$ cat src/rtl/fpu_pkg.sv
// Shared FPU types and constants for the divider slice.
// FDIV_RADIX4_EN selects two quotient bits per cycle.
package fpu_pkg;

  typedef struct packed {
    logic        s;
    logic [7:0]  e;
    logic [22:0] m;
  } float32_t;

  localparam int EXP_BIAS = 127;
  localparam int EXP_MAX  = 255;
  localparam int QBITS    = 26;

`ifdef FDIV_RADIX4_EN
  localparam int ITERS = 13;
`else
  localparam int ITERS = 26;
`endif

  typedef enum logic [1:0] {
    IDLE,
    DIV,
    NORM,
    DONE
  } fdiv_state_e;

endpackage

$ cat src/rtl/fdiv_mant_step.sv
// One restoring division step on the mantissa remainder.
// Produces one quotient bit and the shifted next remainder.
module fdiv_mant_step (
  input  logic [24:0] rem,
  input  logic [23:0] dvsr,
  output logic [24:0] rem_nxt,
  output logic        q_bit
);

  logic [24:0] diff;

  // Remainder stays below the divisor, so the shift never drops a set bit.
  always_comb begin
    q_bit   = (rem >= {1'b0, dvsr});
    diff    = q_bit ? rem - {1'b0, dvsr} : rem;
    rem_nxt = {diff[23:0], 1'b0};
  end

endmodule

$ cat src/rtl/fdiv_iterative.sv
// Iterative binary32 divider, y = x1 / x2, fixed latency.
// Define FDIV_RADIX4_EN to retire two quotient bits per cycle.
module fdiv_iterative (
  input  logic        clk,
  input  logic        rst,
  input  logic        in_valid,
  output logic        in_ready,
  input  logic [31:0] x1,
  input  logic [31:0] x2,
  output logic [31:0] y,
  output logic        ovf,
  output logic        unf,
  output logic        valid
);

  import fpu_pkg::*;

  float32_t a;
  float32_t b;

  fdiv_state_e state;

  logic [4:0]        cnt;
  logic              sgn;
  logic              z1;
  logic              z2;
  logic signed [9:0] expo;
  logic [23:0]       dvsr;
  logic [24:0]       rem;
  logic [QBITS-1:0]  q;
  logic [22:0]       mant;

  logic [24:0]       rem_a;
  logic              qa;
  logic [24:0]       rem_n;
  logic [QBITS-1:0]  q_n;

  logic [22:0]       mant_t;
  logic              r_bit;
  logic [23:0]       mant_s;
  logic signed [9:0] exp_t;
  logic signed [9:0] exp_n;

  assign a = x1;
  assign b = x2;

  fdiv_mant_step u_step0 (
    .rem     (rem),
    .dvsr    (dvsr),
    .rem_nxt (rem_a),
    .q_bit   (qa)
  );

`ifdef FDIV_RADIX4_EN
  logic [24:0] rem_b;
  logic        qb;

  fdiv_mant_step u_step1 (
    .rem     (rem_a),
    .dvsr    (dvsr),
    .rem_nxt (rem_b),
    .q_bit   (qb)
  );

  assign rem_n = rem_b;
  assign q_n   = {q[QBITS-3:0], qa, qb};
`else
  assign rem_n = rem_a;
  assign q_n   = {q[QBITS-2:0], qa};
`endif

  // Quotient lies in [0.5, 2): pick the window by the integer bit.
  always_comb begin
    mant_t = q[23:1];
    r_bit  = q[0];
    exp_t  = expo - 10'sd1;
    if (q[QBITS-1]) begin
      mant_t = q[24:2];
      r_bit  = q[1];
      exp_t  = expo;
    end
    mant_s = {1'b0, mant_t} + {23'd0, r_bit};
    exp_n  = mant_s[23] ? exp_t + 10'sd1 : exp_t;
  end

  always_ff @(posedge clk) begin
    if (rst) begin
      state    <= IDLE;
      in_ready <= 1'b1;
      valid    <= 1'b0;
      y        <= '0;
      ovf      <= 1'b0;
      unf      <= 1'b0;
      cnt      <= '0;
      sgn      <= 1'b0;
      z1       <= 1'b0;
      z2       <= 1'b0;
      expo     <= '0;
      dvsr     <= '0;
      rem      <= '0;
      q        <= '0;
      mant     <= '0;
    end else begin
      valid <= 1'b0;
      unique case (state)
        IDLE: begin
          if (in_valid) begin
            sgn      <= a.s ^ b.s;
            z1       <= (a.e == 8'd0);
            z2       <= (b.e == 8'd0);
            expo     <= $signed({2'b00, a.e})
                      - $signed({2'b00, b.e})
                      + 10'(EXP_BIAS);
            dvsr     <= {1'b1, b.m};
            rem      <= {2'b01, a.m};
            q        <= '0;
            cnt      <= 5'(ITERS - 1);
            in_ready <= 1'b0;
            state    <= DIV;
          end
        end
        DIV: begin
          rem <= rem_n;
          q   <= q_n;
          cnt <= cnt - 5'd1;
          if (cnt == 5'd0) state <= NORM;
        end
        NORM: begin
          mant  <= mant_s[22:0];
          expo  <= exp_n;
          state <= DONE;
        end
        DONE: begin
          valid    <= 1'b1;
          in_ready <= 1'b1;
          state    <= IDLE;
          ovf      <= 1'b0;
          unf      <= 1'b0;
          if (z2) begin
            y   <= {sgn, 8'hFF, 23'd0};
            ovf <= 1'b1;
          end else if (z1) begin
            y <= {sgn, 31'd0};
          end else if (expo >= 10'(EXP_MAX)) begin
            y   <= {sgn, 8'hFF, 23'd0};
            ovf <= 1'b1;
          end else if (expo <= 10'sd0) begin
            y   <= {sgn, 31'd0};
            unf <= 1'b1;
          end else begin
            y <= {sgn, expo[7:0], mant};
          end
        end
      endcase
    end
  end

endmodule

$ cat config.mk
export PLATFORM = ihp-sg13g2
export DESIGN_NAME = fdiv_iterative
export DESIGN_NICKNAME = d
export VERILOG_FILES = /design/src/rtl/fpu_pkg.sv /design/src/rtl/fdiv_mant_step.sv /design/src/rtl/fdiv_iterative.sv
export SDC_FILE = /design/constraint.sdc
export NUM_CORES = 1
export LEC_CHECK = 0
export ABC_AREA = 1
export BUFFER_PORTS_ARGS = -buffer_cell sg13g2_buf_2
export CAP_MARGIN = 20
export CORE_MARGIN = 20
export CORE_UTILIZATION = 30
export DETAILED_ROUTE_END_ITERATION = 10
export PLACE_DENSITY_LB_ADDON = 0.1
export SYNTH_ARGS = -nofsm -noshare
export SYNTH_HDL_FRONTEND = slang
export SYNTH_SLANG_ARGS = --single-unit
$ cat constraint.sdc
create_clock -name clk -period 7.3 [get_ports clk]
set_clock_uncertainty 0.2 [all_clocks]
set_input_delay 0.73 -clock clk [delete_from_list [all_inputs] [get_ports clk]]
set_output_delay 0.73 -clock clk [all_outputs]
set_load 0.01 [all_outputs]
==> run metrics, run 1 <==
CTS tree done; global placer's final weighted congestion 0.499; cell area after layout 19700 um2; share of cells above drive strength 1 11.8%; placed cell count 1411; post-synthesis compound-gate area fraction 22.0%; fin crit share 54.5%; first-pass iteration count of the detailed router 4; H-tree depth 5; CTS root buf buf_8; postcts setup bufs 0; main combinational cell family by area after synthesis compound AO/OA/AOI/OAI gates; Die Span X 272 um; worst rel slew slack 82.0%; Post-Place Setup Slack 3.32 ns; power per cell area 138 nW/um2; hold buffer count at cts 0; Clock Pin Slew Worst Setup and Hold Paths 0.03 ns; CORE AREA 52500 um2; vias in the first global route 8378; setup violators final 0; Setup CP Type register to register; worst setup margin 3.32 ns; DRC violation count after routing 0; synthesized area per cell 14.1 um2; max-fanout violation count 1; Finished Layout Cells 1466; max-slew violation count 0; first-pass GRT wire length 51800 um; grt total ovfl 0; mux contribution to synthesized area 0.112%; total clock sinks 154; sequential area share after synthesis 46.8%; nets@finish 1529; antenna violations before repair 0; register bit count reported by yosys 154; run status finished, violations left; total wire length 33000 um; Max Root-Sink Buffers 3; I/O Buffers 102; Routed wire per std cell 22.5 um; leakage power 2110 nW; DP HPWL 25900 um; total power 2.72 mW; FP Rows 60; tap cells 0; fill count 3494; antenna-violating nets left 0; TritonCTS Buffers 49; Via density 5.35; area of the die 73900 um2; Top Ports 103; Peak VDD IR 4.92 mV; synthesized cell area 16100 um2; XOR/XNOR share of the synthesized area 5.94%; area delta synth->final 22.4%; global-route usage over all layers 5.96%; unrepaired setup endpoints after global routing false; Hold Crit Class register to register; clock latency on the worst-skew pair 0.37 ns; Post-synth top flop dfrbpq_1; die height 272 um; DR vias 7840; n_diodes 0; dpl cell area 18200 um2; crit path DAT 4.03 ns; CP Capture Type register; minimum clock period 3.98 ns; Initial DRC Count 275; number of max-cap violations 0; cts repair resizes 0; final hold violations 0; measured slew at the worst slew-check pin 0.450 ns; Max Fclk 251 MHz; Worst Path Required 7.35 ns; largest net degree at the start of global routing 17; failing checks fanout limit; Initial Util 30.7%; simple-gate share of the synthesized area 17.2%; Setup TNS Final 0 ns; Yosys Warn Count 1; number of library cell types mapped by synthesis 29; Mapped Cells 1143; CP Launch Type register; Worst Path Max Fanout 8
stage by stage:
stage	util [%]	hold WS, ns
floorplan	-	0.0713
global placement	34.7	0.0803
detailed placement	34.7	0.0822
CTS	37.6	0.0912
global route	37.6	0.104
finish	37.6	0.0868
final timing paths:
check / start / endpoint / slack [ns] / cells past startpoint
setup reg to reg: q[25] / expo[9] / 3.32 / 27
hold / removal: y[20] / y[20] / 0.09 / 2
hold reg to reg: y[20] / y[20] / 0.09 / 2
setup / recovery: q[25] / expo[9] / 3.32 / 27
layer usage:
metal   track usage (%)  wire length [um]  vias up  share of wire (%)
Metal1                -                 -     4392                  -
Metal2             14.4             18000     3405                 55
Metal3             9.90             14800       43                 45
Metal4                0               153        0               0.46
Metal5                0                 0        -                  0
registers in the layout, indices dropped and copies added (netlist names):
| signal | flops |
|---|---|
| y | 32 |
| q | 26 |
| rem | 25 |
| dvsr | 24 |
| mant | 23 |
| expo | 10 |
| cnt | 5 |
| state | 2 |
| in_ready | 1 |
| ovf | 1 |
| sgn | 1 |
| unf | 1 |
| valid | 1 |
| z1 | 1 |
| z2 | 1 |
cells in the final DEF (no fill, tap or decap), types with 9 or more instances in the layout:
| cell | netlist | layout |
|---|---|---|
| tiehi | 1 | 154 |
| buf_1 | 56 | 75 |
| inv_1 | 144 | 150 |
| nand2b_1 | 39 | 39 |
| dfrbpq_1 | 154 | 154 |
| buf_16 | 1 | 16 |
| o21ai_1 | 161 | 161 |
| a22oi_1 | 34 | 34 |
| nand3_1 | 30 | 30 |
| a21oi_1 | 160 | 160 |
| xor2_1 | 9 | 9 |
| xnor2_1 | 57 | 57 |
| nor2_1 | 99 | 99 |
| buf_2 | 4 | 102 |
| nor3_1 | 10 | 10 |
| nor2b_1 | 12 | 12 |
| nand2_1 | 116 | 116 |
| a221oi_1 | 10 | 10 |
| buf_8 | 0 | 33 |
kinds of logic after synthesis:
kind of cell | count (synthesis)
AO/OA/AOI/OAI | 374
XOR/XNOR | 66
other | 1
AND/OR/NAND/NOR | 340
flip-flops | 154
buffers and inverters | 207
multiplexers | 1
power breakdown:
group | internal, mW | total [mW] | switching (mW)
Sequential | 1.25 | 1.29 | 0.0399
Combinational | 0.169 | 0.471 | 0.301
Clock | 0.652 | 0.958 | 0.304
critical path: stages, from the launching register on:
cell and delay (ns):
dfrbpq_1 0.20, buf_1 0.15, inv_2 0.10, buf_1 0.13, buf_1 0.17, buf_1 0.18
o21ai_1 0.14, nor2_2 0.10, nand2_2 0.07, nor2_2 0.08, nand2_2 0.07, nor2_2 0.08
nand2_2 0.08, nor3_2 0.12, nand2_2 0.08, nor2_2 0.08, nand3_1 0.18, nor3_2 0.16
nand3_1 0.23, nor3_2 0.22, nand3_1 0.23, nor3_2 0.17, nand4_1 0.22, nor2_2 0.13
nand2_2 0.07, nand2_1 0.04, nand3_1 0.09, a21oi_2 0.07
cell usage after synthesis, drive strengths merged, types with 10 or more instances:
library cell / number / area, um2
a21oi: 162 / 1480
nand3: 30 / 272
a221oi: 10 / 145
nand2: 124 / 929
nand2b: 39 / 354
o21ai: 161 / 1460
nor2: 106 / 795
xnor2: 57 / 827
a22oi: 34 / 369
inv: 145 / 791
dfrbpq: 154 / 7540
nor3: 14 / 156
buf: 62 / 503
nor2b: 12 / 109
cell type report:
type	instances	area [um2]	area share (%)
Sequential cell	154	7540	38.2
Timing Repair Buffer	177	1470	7.44
Multi-Input combinational cell	781	7290	36.9
Clock buffer	49	1500	7.62
Inverter	145	791	4.01
Clock inverter	6	32.7	0.165
Tie cell	154	1120	5.66
(Power assumes the default switching activity.)
==> inputs of run 2 (changes only) <==
Clock period 7.3 ns to 4.15 ns, I/O delays scaled along.
==> run 2 against run 1 <==
Compared with the run above: the flow still finishes with violations (fanout limit); flip-flop and latch count is the same; combinational power grew 77%; die area is the same; sequential power grew 76%; count of clock-buffer cells in the layout is the same; largest power group unchanged.
==> run metrics, run 2 (synthesis results as in run 1) <==
measured slew at the worst slew-check pin 0.411 ns (was 0.450 ns); n_diodes 0 (unchanged); TritonCTS Buffers 49 (unchanged); minimum clock period 3.75 ns (was 3.98 ns); CORE AREA 52500 um2 (unchanged); hold buffer count at cts 0 (unchanged); most flop-heavy register y (unchanged); Peak VDD IR 3.19 mV (was 4.92 mV); global-route usage over all layers 6.01% (was 5.96%); first-pass GRT wire length 52200 um (was 51800 um); Via density 5.27 (was 5.35); most frequent cells in the layout o21ai_1, a21oi_1, dfrbpq_1, tiehi, inv_1 (unchanged); Initial DRC Count 237 (was 275); Initial Util 30.7% (unchanged); setup violators final 0 (unchanged); number of max-cap violations 0 (unchanged); max-fanout violation count 1 (unchanged); share of cells above drive strength 1 11.9% (was 11.8%); area of the die 73900 um2 (unchanged); fin crit share 90.3% (was 54.5%); final hold violations 0 (unchanged); Finished Layout Cells 1473 (was 1466); Hold Crit Class input pin to register (was register to register); crit path DAT 3.79 ns (was 4.03 ns); post-route Metal2 wirelength 18000 um (about the same); total power 4.79 mW (was 2.72 mW); I/O Buffers 102 (unchanged); vias in the first global route 8290 (was 8378); biggest regs y x32, q x26, rem x25 (unchanged); Routed wire per std cell 22.4 um (was 22.5 um); first-pass iteration count of the detailed router 4 (unchanged); Clock Pin Slew Worst Setup and Hold Paths 0.03 ns (about the same); area delta synth->final 22.7% (was 22.4%); fill count 3501 (was 3494); Worst Path Max Fanout 8 (unchanged); placed cell count 1415 (was 1411); max-slew violation count 0 (unchanged); Die Span X 272 um (unchanged); global placer's final weighted congestion 0.500 (was 0.499); Top Ports 103 (unchanged); Worst Path Required 4.20 ns (was 7.35 ns); largest net degree at the start of global routing 17 (unchanged); CTS root buf buf_8 (unchanged); DP HPWL 26200 um (was 25900 um); H-tree depth 5 (unchanged); cts repair resizes 0 (unchanged); worst rel slew slack 83.6% (was 82.0%); nets@finish 1536 (was 1529); power per cell area 242 nW/um2 (was 138 nW/um2); routed length on Metal3 14800 um (about the same); Sequential Area 7540 um2 (unchanged); max reg flops 32 (unchanged); CTS tree done (unchanged); R2R Setup Slk 0.40 ns (was 3.32 ns); run status finished, violations left (unchanged); unrepaired setup endpoints after global routing false (unchanged); clock latency on the worst-skew pair 0.37 ns (about the same); DRC violation count after routing 0 (unchanged); Setup TNS Final 0 ns (unchanged); Setup CP Type register to register (unchanged); CP Launch Type register (unchanged); DR vias 7759 (was 7840); Max Root-Sink Buffers 3 (unchanged); FP Rows 60 (unchanged); total clock sinks 154 (unchanged); tap cells 0 (unchanged); CP Capture Type register (unchanged); Max Fclk 267 MHz (was 251 MHz); failing checks fanout limit (unchanged); die height 272 um (unchanged); total wire length 33100 um (was 33000 um); Metal4 wirelength from detailed routing 212 um (was 153 um); antenna-violating nets left 0 (unchanged); grt total ovfl 0 (unchanged); commonest non-fill, non-tap cell in the layout o21ai_1 (unchanged); antenna violations before repair 0 (unchanged); leakage power 2110 nW (about the same); multi-input logic area 7290 um2 (unchanged)
run 2: cell types whose count changed in the layout (fill, tap and decap cells not counted):
cell / delta
buf_1: +5
buf_2: +2
run 2: per-stage QoR:
stage                     instance area (um2)  utilization [%]  setup WS [ns]  hold slack [ns]
after floorplan                         17200                -          0.931           0.0713
after global placement                  18200             34.8          0.490           0.0816
after detailed placement                18200             34.8          0.350           0.0823
after CTS                               19800             37.7          0.336           0.0104
after global routing                    19800             37.7         0.0583           0.0124
final                                   19800             37.7          0.403           0.0510
run 2: final cells by class:
type                       instances  area share, %
timing repair buffer             184           7.70
clock buffer                      49           7.60
multi-input combinational        781           36.8
sequential                       154           38.1
inverter                         145           3.99
tie                              154           5.64
clock inverter                     6          0.165
run 2: timing repair:
item / in CTS / in global routing
endpoints found under the hold margin: 0 / 0
setup buffers: 0 / 3
endpoints found under the setup margin: 0 / 2
run 2: layer usage:
| metal | GRT usage [%] | share of wire (%) |
|---|---|---|
| Metal5 | 0 | 0 |
| Metal4 | 0 | 0.64 |
| Metal3 | 9.91 | 45 |
| Metal2 | 14.6 | 54 |
run 2: worst max-delay path: stages (launching register included):
cell      delay (ns)
dfrbpq_1        0.22
inv_2           0.09
buf_1           0.14
buf_1           0.18
buf_1           0.20
buf_1           0.20
o21ai_1         0.14
nor2_2          0.10
nand2_2         0.08
nor3_2          0.13
nand2_2         0.09
nor2_2          0.08
nand3_1         0.18
nor3_2          0.17
nand3_1         0.23
nor3_2          0.21
nand3_1         0.22
nor3_2          0.17
nand4_1         0.14
buf_2           0.11
nor2_2          0.08
inv_1           0.06
nand2_1         0.04
nand3_1         0.09
a21oi_2         0.07
run 2: report_power, final:
| group | internal, mW | total [mW] | switching (mW) |
|---|---|---|---|
| Clock | 1.15 | 1.69 | 0.542 |
| Sequential | 2.20 | 2.27 | 0.0708 |
| Combinational | 0.302 | 0.832 | 0.530 |
| Total | 3.65 | 4.79 | 1.14 |
run 2: final timing paths:
path | cells past startpoint | start | to
min | 3 | x1[0] | rem[0]
max | 24 | q[25] | expo[8]
max reg2reg | 24 | q[25] | expo[8]
min reg2reg | 2 | y[18] | y[18]
==> inputs of run 3 (changes only) <==
Settings changed: CORE_ASPECT_RATIO set to 0.6, PLACE_DENSITY set to 0.56, PLACE_DENSITY_LB_ADDON 0.1 to not set.
==> run 3 against run 2 <==
Compared with the run above: the flow still finishes with violations (fanout limit); flip-flop and latch count unchanged; combinational power up 2.5%; critical path depth up 6; register-to-register slack about the same; cell count up 0.20%; count of clock-buffer cells in the layout unchanged; critical path type unchanged; maximum frequency up 0.26%; power up 14%; core utilization up 1.8 points; largest cell class unchanged; global-route usage down 0.066 points.
==> run metrics, run 3 (synthesis results as in run 1) <==
run status finished, violations left (unchanged); failing checks fanout limit (unchanged); DR vias 8028 (was 7759); vias in the first global route 8513 (was 8290); post-route Metal2 wirelength 16500 um (was 18000 um); clock latency on the worst-skew pair 0.29 ns (was 0.37 ns); die height 220 um (was 272 um); Initial DRC Count 271 (was 237); antenna violations before repair 0 (unchanged); grt total ovfl 0 (unchanged); Die Span X 339 um (was 272 um); Via density 5.44 (was 5.27); number of max-cap violations 0 (unchanged); first-pass GRT wire length 52600 um (was 52200 um); R2R Setup Slk 0.41 ns (was 0.40 ns); unrepaired setup endpoints after global routing false (unchanged); max-fanout violation count 1 (unchanged); routed length on Metal3 16800 um (was 14800 um); leakage power 2070 nW (was 2110 nW); measured slew at the worst slew-check pin 0.376 ns (was 0.411 ns); H-tree depth 5 (unchanged); setup violators final 0 (unchanged); minimum clock period 3.74 ns (was 3.75 ns); Setup TNS Final 0 ns (unchanged); global-route usage over all layers 5.95% (was 6.01%); Max Fclk 268 MHz (was 267 MHz); max reg flops 32 (unchanged); area of the die 74500 um2 (was 73900 um2); Clock Pin Slew Worst Setup and Hold Paths 0.02 ns (was 0.03 ns); Hold Crit Class register to register (was input pin to register); Peak VDD IR 6.58 mV (was 3.19 mV); area delta synth->final 27.4% (was 22.7%); Worst Path Required 4.12 ns (was 4.20 ns); max-slew violation count 0 (unchanged); biggest regs y x32, q x26, rem x25 (unchanged); most flop-heavy register y (unchanged); dpl cell area 18200 um2 (about the same); total wire length 33600 um (was 33100 um); Routed wire per std cell 22.8 um (was 22.4 um); n_diodes 0 (unchanged); most frequent cells in the layout o21ai_1, a21oi_1, dfrbpq_1, tiehi, inv_1 (unchanged); Worst Path Max Fanout 8 (unchanged); Initial Util 31.0% (was 30.7%); Crit path largest cell delay 0.23 ns (about the same); cell area after layout 20500 um2 (was 19800 um2); nets@finish 1539 (was 1536); TritonCTS Buffers 49 (unchanged); CTS root buf buf_16 (was buf_8); total clock sinks 154 (unchanged); power per cell area 266 nW/um2 (was 242 nW/um2); Hold Path Origin y[1] (was x1[0]); tap cells 0 (unchanged); DRC violation count after routing 0 (unchanged); first-pass iteration count of the detailed router 5 (was 4); Crit-path slowest cell nand4_1 (was nand3_1); FP Rows 46 (was 60); Setup CP Type register to register (unchanged); Metal4 wirelength from detailed routing 202 um (was 212 um); CP Launch Type register (unchanged); crit path from q[25] (unchanged); CORE AREA 52000 um2 (was 52500 um2); crit path DAT 3.71 ns (was 3.79 ns); commonest non-fill, non-tap cell in the layout o21ai_1 (unchanged); CP Capture Type register (unchanged); hold buffer count at cts 0 (unchanged); I/O Buffers 102 (unchanged); global placer's final weighted congestion 0.507 (was 0.500); DP HPWL 26800 um (was 26200 um); fin crit share 90.0% (was 90.3%); Max Root-Sink Buffers 3 (unchanged); largest net degree at the start of global routing 17 (unchanged); share of cells above drive strength 1 11.9% (about the same); launch point of the worst reg-to-reg path q[25] (unchanged); final hold violations 0 (unchanged); antenna-violating nets left 0 (unchanged); CTS tree done (unchanged); Top Ports 103 (unchanged); worst rel slew slack 85.0% (was 83.6%)
-- run 3: cell type report --
class                   instances  area, um2
clock buffers                  49       2220
clock inverters                 6       32.7
fillers                      3319      31400
inverters                     145        791
multi-input cells             781       7290
flip-flops and latches        154       7540
tie cells                     154       1120
repair buffers                187       1550
-- run 3: routing by layer --
layer,part of all wire [%],vias to the layer above,GRT usage [%]
Metal1,-,4413,-
Metal2,49,3545,12.6
Metal3,50,68,11.3
Metal4,0.60,2,0
Metal5,0.0060,-,0
-- run 3: report_power, final --
group | switching (mW) | total (mW) | internal (mW)
combinational | 0.550 | 0.853 | 0.303
sequential | 0.0733 | 2.28 | 2.20
clock | 0.621 | 2.34 | 1.71
-- run 3: through the flow --
stage	util (%)	cells	worst slack (ns)	total power, mW	hold WS [ns]
after floorplan	-	1296	0.931	2.89	0.0713
after global placement	35.1	1415	0.452	3.13	0.0805
after detailed placement	35.1	1415	0.276	3.14	0.0820
after CTS	39.4	1470	0.232	5.50	0.0555
after global routing	39.5	1476	0.00521	5.70	0.0898
final	39.5	1476	0.413	5.47	0.0850
-- run 3: critical path, delay by kind of cell, from the launching register on --
| family | cells | cell delay (ns) |
|---|---|---|
| simple gates | 25 | 2.72 |
| flops | 1 | 0.21 |
| buf+inv | 3 | 0.30 |
| compound gates | 2 | 0.19 |
-- run 3: path summary, 6_finish.rpt --
check	to	cells past startpoint
hold reg to reg	y[1]	2
setup reg to reg	expo[8]	30
hold / removal	y[1]	2
setup / recovery	expo[8]	30
-- run 3: what timing repair did --
item | in CTS | in global routing
endpoints found under the setup margin | 0 | 3
setup buffers | 0 | 6
gates resized for setup | 0 | 1
